`config.mk`:
```
export PLATFORM = ihp-sg13g2
export DESIGN_NAME = serial_tx_arbiter
export DESIGN_NICKNAME = d
export VERILOG_FILES = /design/src/rtl/serial_tx_arbiter.sv
export SDC_FILE = /design/constraint.sdc
export NUM_CORES = 1
export LEC_CHECK = 0
export BUFFER_PORTS_ARGS = -buffer_cell sg13g2_buf_2
export CAP_MARGIN = 0
export CORE_ASPECT_RATIO = 0.7
export CORE_MARGIN = 30
export CORE_UTILIZATION = 40
export DETAILED_ROUTE_END_ITERATION = 16
export GPL_ROUTABILITY_DRIVEN = 0
export PLACE_DENSITY = 0.67
export SYNTH_ARGS = -nofsm -noshare
export SYNTH_HDL_FRONTEND = slang
export SYNTH_SLANG_ARGS = --single-unit
export TNS_END_PERCENT = 30
```
`constraint.sdc`:
```
create_clock -name clk -period 4.5 [get_ports clk]
set_clock_uncertainty 0.05 [all_clocks]
set_input_delay 0.675 -clock clk [delete_from_list [all_inputs] [get_ports clk]]
set_output_delay 0.675 -clock clk [all_outputs]
set_load 0.02 [all_outputs]
```
`src/rtl/serial_tx_arbiter.sv`:
```
// Round-robin arbiter that picks one of NREQ result producers, latches its word
// and shifts it out MSB-first as a framed serial stream (sof/eof, source id).
module serial_tx_arbiter #(
    parameter int NREQ  = 4,
    parameter int WIDTH = 75,
    parameter int IDW   = 2,
    parameter int GAP   = 1
) (
    input  logic                  clk,
    input  logic                  rst_n,
    input  logic [NREQ-1:0]       req_valid,
    input  logic [NREQ*WIDTH-1:0] req_data,
    output logic [NREQ-1:0]       req_ready,
    input  logic                  tx_en,
    output logic                  sdout,
    output logic                  sdout_valid,
    output logic                  sof,
    output logic                  eof,
    output logic [IDW-1:0]        tx_id,
    output logic                  busy,
    output logic                  frame_done,
    output logic [15:0]           frame_cnt
);

    localparam int BCW = $clog2(WIDTH + 1);

    typedef enum logic [1:0] {ST_IDLE, ST_SHIFT, ST_GAP} state_e;

    state_e             state_q, state_d;
    logic [IDW-1:0]     ptr_q, ptr_d;
    logic [BCW-1:0]     bit_cnt_q, bit_cnt_d;
    logic [WIDTH-1:0]   shreg_q, shreg_d;
    logic [3:0]         gap_cnt_q, gap_cnt_d;
    logic               sdout_q, sdout_d;
    logic               sdout_valid_q, sdout_valid_d;
    logic               sof_q, sof_d;
    logic               eof_q, eof_d;
    logic [IDW-1:0]     tx_id_q, tx_id_d;
    logic               frame_done_q, frame_done_d;
    logic [15:0]        frame_cnt_q, frame_cnt_d;

    logic               win_vld;
    logic [IDW-1:0]     win_idx;
    logic               grant;

    // Search starts one past the last winner, so the last winner has lowest priority.
    always_comb begin
        win_vld = 1'b0;
        win_idx = '0;
        for (int k = 1; k <= NREQ; k++) begin
            if (!win_vld && req_valid[(int'(ptr_q) + k) % NREQ]) begin
                win_vld = 1'b1;
                win_idx = IDW'((int'(ptr_q) + k) % NREQ);
            end
        end
    end

    // rst_n gating keeps req_ready low while reset is held, independent of inputs.
    assign grant     = rst_n && tx_en && win_vld && (state_q == ST_IDLE);
    assign req_ready = grant ? (NREQ'(1) << win_idx) : '0;

    always_comb begin
        state_d       = state_q;
        ptr_d         = ptr_q;
        bit_cnt_d     = bit_cnt_q;
        shreg_d       = shreg_q;
        gap_cnt_d     = gap_cnt_q;
        sdout_d       = sdout_q;
        tx_id_d       = tx_id_q;
        frame_cnt_d   = frame_cnt_q;
        sdout_valid_d = 1'b0;
        sof_d         = 1'b0;
        eof_d         = 1'b0;
        frame_done_d  = 1'b0;

        case (state_q)
            ST_IDLE: begin
                if (grant) begin
                    shreg_d   = req_data[int'(win_idx)*WIDTH +: WIDTH];
                    tx_id_d   = win_idx;
                    ptr_d     = win_idx;
                    bit_cnt_d = '0;
                    state_d   = ST_SHIFT;
                end
            end
            ST_SHIFT: begin
                if (tx_en) begin
                    sdout_d       = shreg_q[WIDTH-1];
                    shreg_d       = shreg_q << 1;
                    sdout_valid_d = 1'b1;
                    sof_d         = (bit_cnt_q == '0);
                    eof_d         = (bit_cnt_q == BCW'(WIDTH - 1));
                    bit_cnt_d     = bit_cnt_q + 1'b1;
                    if (bit_cnt_q == BCW'(WIDTH - 1)) begin
                        frame_done_d = 1'b1;
                        frame_cnt_d  = frame_cnt_q + 16'd1;
                        gap_cnt_d    = '0;
                        state_d      = (GAP > 0) ? ST_GAP : ST_IDLE;
                    end
                end
            end
            ST_GAP: begin
                gap_cnt_d = gap_cnt_q + 4'd1;
                if (gap_cnt_q == 4'(GAP - 1))
                    state_d = ST_IDLE;
            end
            default: state_d = ST_IDLE;
        endcase
    end

    always_ff @(posedge clk or negedge rst_n) begin
        if (!rst_n) begin
            state_q       <= ST_IDLE;
            ptr_q         <= IDW'(NREQ - 1);
            bit_cnt_q     <= '0;
            shreg_q       <= '0;
            gap_cnt_q     <= '0;
            sdout_q       <= 1'b0;
            sdout_valid_q <= 1'b0;
            sof_q         <= 1'b0;
            eof_q         <= 1'b0;
            tx_id_q       <= '0;
            frame_done_q  <= 1'b0;
            frame_cnt_q   <= '0;
        end else begin
            state_q       <= state_d;
            ptr_q         <= ptr_d;
            bit_cnt_q     <= bit_cnt_d;
            shreg_q       <= shreg_d;
            gap_cnt_q     <= gap_cnt_d;
            sdout_q       <= sdout_d;
            sdout_valid_q <= sdout_valid_d;
            sof_q         <= sof_d;
            eof_q         <= eof_d;
            tx_id_q       <= tx_id_d;
            frame_done_q  <= frame_done_d;
            frame_cnt_q   <= frame_cnt_d;
        end
    end

    assign sdout       = sdout_q;
    assign sdout_valid = sdout_valid_q;
    assign sof         = sof_q;
    assign eof         = eof_q;
    assign tx_id       = tx_id_q;
    assign busy        = (state_q != ST_IDLE);
    assign frame_done  = frame_done_q;
    assign frame_cnt   = frame_cnt_q;

endmodule

```
### Word level (Yosys, flattened, before mapping)

Index checks and enable logic that the tools add are counted.

* reductions and logical operators: 25
* $mul: 1
* bitwise operators: 4
* add/sub/neg operators: 7
* shift operators: 2
* $lt $le $gt $ge: 4
* muxes and demuxes: 44
* equality and inequality tests: 7

Operator list (count)
* 300-bit by 10-bit indexed part select with 75-bit output: 1
* 75-bit two-way mux: 2
* 75-bit one-hot mux with 2 select lines: 1
* 1-bit two-way mux: 21
* 16-bit by 1-bit adder with 16-bit output, second input constant: 1
* 3-bit by 4-bit < comparator with 1-bit output, second input constant: 4
* 2-bit two-way mux: 8
* 7-bit two-way mux: 2
* 7-bit one-hot mux with 2 select lines: 1
* 4-bit two-way mux: 3
* 2-bit by 7-bit multiplier with 9-bit output, second input constant: 1
* 3-bit AND reduction: 3
* 1-bit binary-select mux with 2-bit select: 4
* 2-bit != test, second input constant: 4
* 4-bit one-hot mux with 2 select lines: 1
* 2-bit OR reduction: 4
* 7-bit by 1-bit adder with 7-bit output, second input constant: 1
* 7-bit equality test, second input constant: 1
* 7-bit logical NOT: 1
* 1-bit logical AND: 6
* 2-bit one-hot mux with 3 select lines: 1
* 2-bit nonzero test: 3
* 2-bit by 1-bit adder with 2-bit output, second input constant: 2
* 2-bit adder, second input constant: 2
* other kinds (10): 16

* word-level logic and storage cells: 106
* bits in registers: 113
* input port bits: 307
* output and inout bits: 28

### Depth between registers and ports, before layout

Gate-level depths: netlist of the first run.

* depth in word-level cells: 20
* depth in mapped cells: 10
* gate-level depth less buffers: 6

### Worst setup path before layout of the first run

OpenSTA, ideal clock, no wires.

* path kind: input-to-output
* from: in req_valid[0]
* to: out req_ready[0]
* setup slack: 2.311 ns
* buffers on the path: 0
* data arrival time: 1.464 ns
* required time: 3.775 ns
* cell stages on the path: 5
* cell sequence: or4_1 a21oi_1 nor2_1 nand2_1 nor3_1

* longest elaborated chain between the ends: 16
* elaborated cells on any way between the ends: 30
* those cells by class: 1 x shift; 21 x mux; 8 x reduce/logical

RTL lines
* from (decl): line 11 `input logic [NREQ-1:0] req_valid,`
* 1-bit binary-select mux with 2-bit select: line 51 `if (!win_vld && req_valid[(int'(ptr_q) + k) % NREQ]) begin`
* 1-bit two-way mux (not written as such) (2 in a row): line 51
* 1-bit two-way mux: line 51
* 1-bit logical NOT: line 51
* 1-bit logical AND: line 51
* 1-bit two-way mux: line 51
* 1-bit logical NOT: line 51
* 1-bit logical AND: line 51
* 1-bit two-way mux: line 51
* 1-bit logical NOT: line 51
* 1-bit logical AND: line 51
* 1-bit two-way mux: line 51
* 1-bit logical AND (2 in a row): line 59 `assign grant = rst_n && tx_en && win_vld && (state_q == ST_IDLE);`
* 4-bit two-way mux (*): line 60 `assign req_ready = grant ? (NREQ'(1) << win_idx) : '0;`
* to (decl): line 13 `output logic [NREQ-1:0] req_ready,`

Every way passes the cells marked *; elsewhere a longest branch is shown, timed or not. The select of a mux whose other input is x is not followed.

### Final worst setup path of the first run

* from: in req_valid[3]
* to: out req_ready[2]

The elaborated chain is that of the path after synthesis.

==> impl_metrics.json, run 1 <==
{
  "final_max_slew_viol_count": 0,
  "cp-end-kind": "output pin",
  "placed_cell_area_um2": 17400,
  "synth_seq_cells": 112,
  "design.final.nets": 1677,
  "yosys_warnings": 1,
  "avgSynthCellArea_um2": 14.5,
  "place.port_buffers": 334,
  "cts.clk_slew.worst_paths_ps": 30,
  "netlist_instances": 986,
  "drt_pass1_iterations": 4,
  "p_leak_nw": 1150,
  "wirelength_mm": 47.8,
  "startpoint_type": "primary input",
  "max-cap-violations": 0,
  "die_w_um": 286,
  "initialDrtViolationCount": 593,
  "netlist_area_um2": 14300,
  "cp.arrival_ps": 1930,
  "busiest_layer": "Metal2",
  "worst_slew_margin_rel_pct": 80.8,
  "critical-path-max-stage-delay_ps": 450,
  "area_growth_from_synthesis_to_layout_pct": 26.7,
  "overflow": 0,
  "worstHoldStart": "frame_cnt[15]",
  "coreArea_um2": 35000,
  "rr_startpoint": "ptr_q[1]",
  "cts_num_sinks": 112,
  "antenna_found_initial": 0,
  "initial_core_util_pct": 41.0,
  "layout.cells.most_common": "buf_2",
  "power_density_nw_per_um2": 229,
  "reg2reg_slack_ps": 2090,
  "worstSetupPathType": "primary input to output pin",
  "ir_drop_mv": 3.65,
  "finalCriticalPeriod_ps": 2650,
  "post_drt_via_cell_ratio": 6.34,
  "worst-r2r-cell-count": 9,
  "syn_nets": 1293,
  "postRouteAntennaNets": 0,
  "place_ws_ps": 1540,
  "crit_family": "simple AND/OR/NAND/NOR gates",
  "globalRoutemetal3Util_pct": 17.3,
  "dr_total_vias": 8677,
  "grt_pass1_vias": 9072,
  "setup_repair_after_global_routing_missed_its_margin": "no",
  "cts_setup_buffers": 0,
  "finalWorstSetupSlack_ps": 1850,
  "ys_top_cells_by_area": "dfrbpq_1, nand3_1, mux2_1",
  "maximum_clock_insertion_buffer_count": 2,
  "grt_util_all_layers_pct": 9.68,
  "dieHeight_um": 218,
  "worstHoldEndpoint": "frame_cnt[15]",
  "final_cell_mix": "buf_2, nand3_1, buf_1",
  "count_of_inserted_tapcells": 0,
  "synth-seq-area-share_pct": 38.3,
  "grt_start_max_net_pins": 17,
  "post_cts_resize_count": 0,
  "hold_path.class": "flop to flop",
  "grt.metal2_usage_pct": 21.6,
  "cp_max_fo": 8,
  "route.detailed.drc": 0,
  "worstMarginPinSlew_ps": 481,
  "dp.final_hpwl_mm": 40.5,
  "tritoncts": "built",
  "critical_path.cell_chain": "buf_2, nand2_1, a21oi_1, nand2_1, nor3_1, buf_2",
  "critical_path.slowest_cell": "nand2_1",
  "finalHoldViolCount": 0,
  "design_area_um2": 18200,
  "run_status": "finished, violations left",
  "timing.rr.end": "shreg_q[72]",
  "hold-path-cell-count": 1,
  "grt_use_metal4_pct": 0.150,
  "critPathBufInv": 2,
  "worst_skew_pair.late_latency_ps": 310,
  "final_min_period_over_clock_period_pct": 58.9,
  "worstPathRequired_ps": 3770,
  "totalNegativeSetupSlack_ps": 0,
  "fanout_violations": 1,
  "final_count_of_negative_setup_slack_endpoints": 0,
  "violations": "max-fanout violations",
  "die_area_um2": 62500,
  "cts-root-buf": "buf_8",
  "cts_made_buffers": 17,
  "yosysTopAreaCellShare_pct": 38.3,
  "core.rowCount": 41,
  "pin_count": 335,
  "synth_top_area_cell": "dfrbpq_1",
  "ctsHoldBuffers": 0,
  "avgRoutedWirePerCell_um": 34.9,
  "achievable-frequency_ghz": 0.377,
  "synth_cell_type_count": 31,
  "final_layout_size_suffix_gt1_share_pct": 26.0,
  "antennaDiodeCount": 0,
  "cts_max_level": 4,
  "first_pass_grt_wire_length_mm": 68.4
}
-- worst max-delay path by stage --
stage / slack (ps) / cells after the start / startpoint / endpoint
floorplan: 2310 / 5 / req_valid[0] / req_ready[0]
global placement: 1590 / 10 / req_valid[3] / shreg_q[72]
detailed placement: 1540 / 10 / req_valid[3] / shreg_q[72]
CTS: 1810 / 6 / req_valid[3] / req_ready[2]
global route: 1690 / 6 / req_valid[3] / req_ready[3]
finish: 1850 / 6 / req_valid[3] / req_ready[2]
-- routing by layer --
| layer | routed length [um] | share of wire (%) |
|---|---|---|
| Metal2 | 23300 | 49 |
| Metal3 | 23700 | 49 |
| Metal4 | 869 | 1.8 |
| Metal5 | 4 | 0.0084 |
-- worst register-to-register path, delay by kind of cell (launching register included) --
family	cells	stage delay [ps]
buffers and inverters	3	760
AOI/OAI and AO/OA	2	390
and+or+nand+nor	3	600
muxes	1	210
DFF	1	270
-- where the power goes --
part	switching (mW)	internal [mW]
registers	0.144	1.84
logic	0.753	0.611
clock network	0.287	0.532
total	1.18	2.98
-- layout make-up --
class,count,area [um^2]
clock buffer,17,749
fill,2080,16800
multi-input combinational,765,7900
sequential,112,5490
inverter,4,21.8
timing repair buffer,470,4020
-- registers in the layout (all words and copies together), names as in the netlist --
register / cells
gap_cnt_q: 4
sof: 1
sdout_valid: 1
state_q: 2
shreg_q: 75
frame_cnt: 16
ptr_q: 2
sdout: 1
tx_id: 2
eof: 1
bit_cnt_q: 7
-- cell usage after synthesis --
cell type / instances
nand3_1: 285
dfrbpq_1: 112
o21ai_1: 112
nand2_1: 92
mux2_1: 76
buf_1: 52
or2_1: 45
buf_2: 44
a22oi_1: 33
a221oi_1: 32
nor2_1: 17
xnor2_1: 14
a21oi_1: 9
xor2_1: 9
nand4_1: 7
buf_4: 6
nor3_1: 6
and2_1: 5
inv_1: 4
nand2b_1: 4
a21o_1: 3
and3_1: 3
buf_8: 3
nor2b_1: 3
and4_2: 2
nor4_1: 2
or4_1: 2
mux4_1: 1
nand3b_1: 1
nor2_2: 1
nor3_2: 1
-- per-stage QoR --
stage               instances  power [mW]  utilization [%]  hold WS [ps]
finish                   1368        4.17             52.0           230
global route             1368        4.37             52.0           248
CTS                      1368        4.17             52.0           230
detailed placement       1351        3.34             49.8           227
global placement         1351        3.32             49.8           220
floorplan                 986        2.94                -           217
-- cell families (layout without fill, tap and decap cells) --
| group | Yosys count | count (layout) | share of synthesized area (%) |
|---|---|---|---|
| AOI/OAI and AO/OA | 189 | 189 | 13.7 |
| xor gates and xnor gates | 23 | 23 | 2.33 |
| buffers and inverters | 109 | 491 | 6.67 |
| DFF | 112 | 112 | 38.3 |
| muxes | 77 | 77 | 9.88 |
| and+or+nand+nor | 476 | 476 | 29.2 |
(Power assumes the default switching activity.)
==> inputs of run 2 (changes only) <==
==> constraint.sdc (replaced) <==
create_clock -name clk -period 2.6 [get_ports clk]
set_clock_uncertainty 0.05 [all_clocks]
set_input_delay 0.39 -clock clk [delete_from_list [all_inputs] [get_ports clk]]
set_output_delay 0.39 -clock clk [all_outputs]
set_load 0.02 [all_outputs]
==> impl_metrics.json, run 2 (same netlist as run 1, synthesis figures left out) <==
{
  "run_status": "finished, violations left",
  "violations": "max-fanout violations",
  "final_cell_mix": "buf_2, nand3_1, buf_1",
  "dieHeight_um": 218,
  "p_seq_share_pct": 47.0,
  "power_density_nw_per_um2": 399,
  "cp_max_fo": 8,
  "final_count_of_negative_setup_slack_endpoints": 0,
  "overflow": 0,
  "metal3_routed_wirelength_mm": 24.4,
  "route.detailed.drc": 0,
  "post_cts_resize_count": 0,
  "worst-r2r-cell-count": 8,
  "initialDrtViolationCount": 532,
  "pin_count": 335,
  "finalHoldViolCount": 0,
  "coreArea_um2": 35000,
  "hold-path-cell-count": 1,
  "startpoint_type": "flop",
  "power_switching_mw": 2.11,
  "critical_path.slowest_cell": "a22oi_1",
  "initial_core_util_pct": 41.0,
  "cts.clk_slew.worst_paths_ps": 30,
  "worst_slew_margin_rel_pct": 81.8,
  "detailroute.wirelength.metal4_mm": 1.16,
  "worstSetupPathType": "flop to output pin",
  "setup_repair_after_global_routing_missed_its_margin": "no",
  "internal_power_mw": 5.19,
  "cp-end-kind": "output pin",
  "timing.rr.end": "shreg_q[22]",
  "cts_max_level": 4,
  "worstPathRequired_ps": 2160,
  "totalNegativeSetupSlack_ps": 0,
  "regMostFlops": "shreg_q",
  "finalCriticalPeriod_ps": 2060,
  "maximum_clock_insertion_buffer_count": 2,
  "post_drt_via_cell_ratio": 6.35,
  "critical-path-max-stage-delay_ps": 370,
  "fillerInstances": 2067,
  "grt_pass1_vias": 9378,
  "wirelength_mm": 48.8,
  "dr_total_vias": 8787,
  "achievable-frequency_ghz": 0.485,
  "final_min_period_over_clock_period_pct": 79.4,
  "max-cap-violations": 0,
  "fanout_violations": 1,
  "crit_family": "compound AO/OA/AOI/OAI gates",
  "count_of_inserted_tapcells": 0,
  "hold_path.class": "flop to flop",
  "critical_path.cell_chain": "mux2_1, a22oi_1, o21ai_1, nor3_1, buf_2",
  "final_max_slew_viol_count": 0,
  "area_growth_from_synthesis_to_layout_pct": 27.7,
  "drt_pass1_iterations": 5,
  "drt-metal2-wl_mm": 23.2,
  "antenna_found_initial": 0,
  "final_layout_size_suffix_gt1_share_pct": 26.4,
  "cts_num_sinks": 112,
  "largest_register_ff_count": 75,
  "critPathBufInv": 1,
  "core.rowCount": 41,
  "worstHoldStart": "frame_cnt[15]",
  "whs_ps": 235,
  "share_comb_of_total_power_pct": 33.5,
  "tritoncts": "built",
  "cts_setup_buffers": 0,
  "post-route-util_pct": 52.4,
  "dp.final_hpwl_mm": 41.4,
  "grt_start_max_net_pins": 17,
  "layout.cells.most_common": "buf_2",
  "cts_made_buffers": 17,
  "worstMarginPinSlew_ps": 457,
  "clock_power_share_pct": 19.5,
  "p_leak_nw": 1150,
  "die_w_um": 286,
  "avgRoutedWirePerCell_um": 35.3,
  "rr_startpoint": "ptr_q[1]",
  "ctsHoldBuffers": 0,
  "first_pass_grt_wire_length_mm": 70.5,
  "grt_util_all_layers_pct": 10.0,
  "worst_skew_pair.late_latency_ps": 300,
  "switching_share_pct": 28.9,
  "ir_drop_mv": 6.40,
  "design.final.nets": 1692,
  "die_area_um2": 62500,
  "place.port_buffers": 334,
  "cts-root-buf": "buf_8",
  "postRouteAntennaNets": 0,
  "reg2reg_slack_ps": 560,
  "antennaDiodeCount": 0,
  "worstHoldEndpoint": "frame_cnt[15]",
  "cp.arrival_ps": 1620
}
[run 2: how the worst max path moves through the flow]
stage	from	end	slack, ps	depth (start not counted)
floorplan	req_valid[0]	req_ready[0]	980	5
global placement	req_valid[3]	shreg_q[22]	410	9
detailed placement	req_valid[3]	shreg_q[22]	390	9
CTS	ptr_q[1]	req_ready[3]	520	5
global route	ptr_q[1]	req_ready[2]	390	5
finish	ptr_q[1]	req_ready[2]	540	5
[run 2: per-stage QoR]
step	cells	instance area [um^2]	total power, mW	worst slack [ps]
2_1_floorplan	986	14300	5.08	981
3_3_place_gp	1366	17600	5.81	409
3_5_place_dp	1366	17600	5.85	393
4_1_cts	1383	18300	7.29	525
5_1_grt	1383	18300	7.66	393
6_report	1383	18300	7.30	536
[run 2: area by class of cell]
| type | count | area [um^2] | share of cell area, % |
|---|---|---|---|
| flip-flops and latches | 112 | 5490 | 30.0 |
| clock buffers | 17 | 749 | 4.09 |
| inverters | 4 | 21.8 | 0.119 |
| multi-input cells | 765 | 7900 | 43.1 |
| repair buffers | 485 | 4150 | 22.7 |
[run 2: layer usage]
layer   up-vias  part of all wire (%)  track usage (%)
Metal5        -                 0.080                0
Metal4       11                   2.4                0
Metal3      229                    50             18.2
Metal2     4082                    48             22.1
Metal1     4465                     -                -
[run 2: power by group through the flow]
stage	Clock (mW)	Combinational (mW)	Sequential [mW]
2_1_floorplan	0	1.73	3.35
3_3_place_gp	0	2.37	3.44
3_5_place_dp	0	2.41	3.44
4_1_cts	1.44	2.42	3.42
5_1_grt	1.50	2.69	3.47
6_report	1.42	2.44	3.43
[run 2: worst register-to-register path, delay by kind of cell (launching register included)]
kind            cells  stage delay, ps
buf+inv             2             410
simple gates        4             920
mux                 1             210
flops               1             260
compound gates      1              80
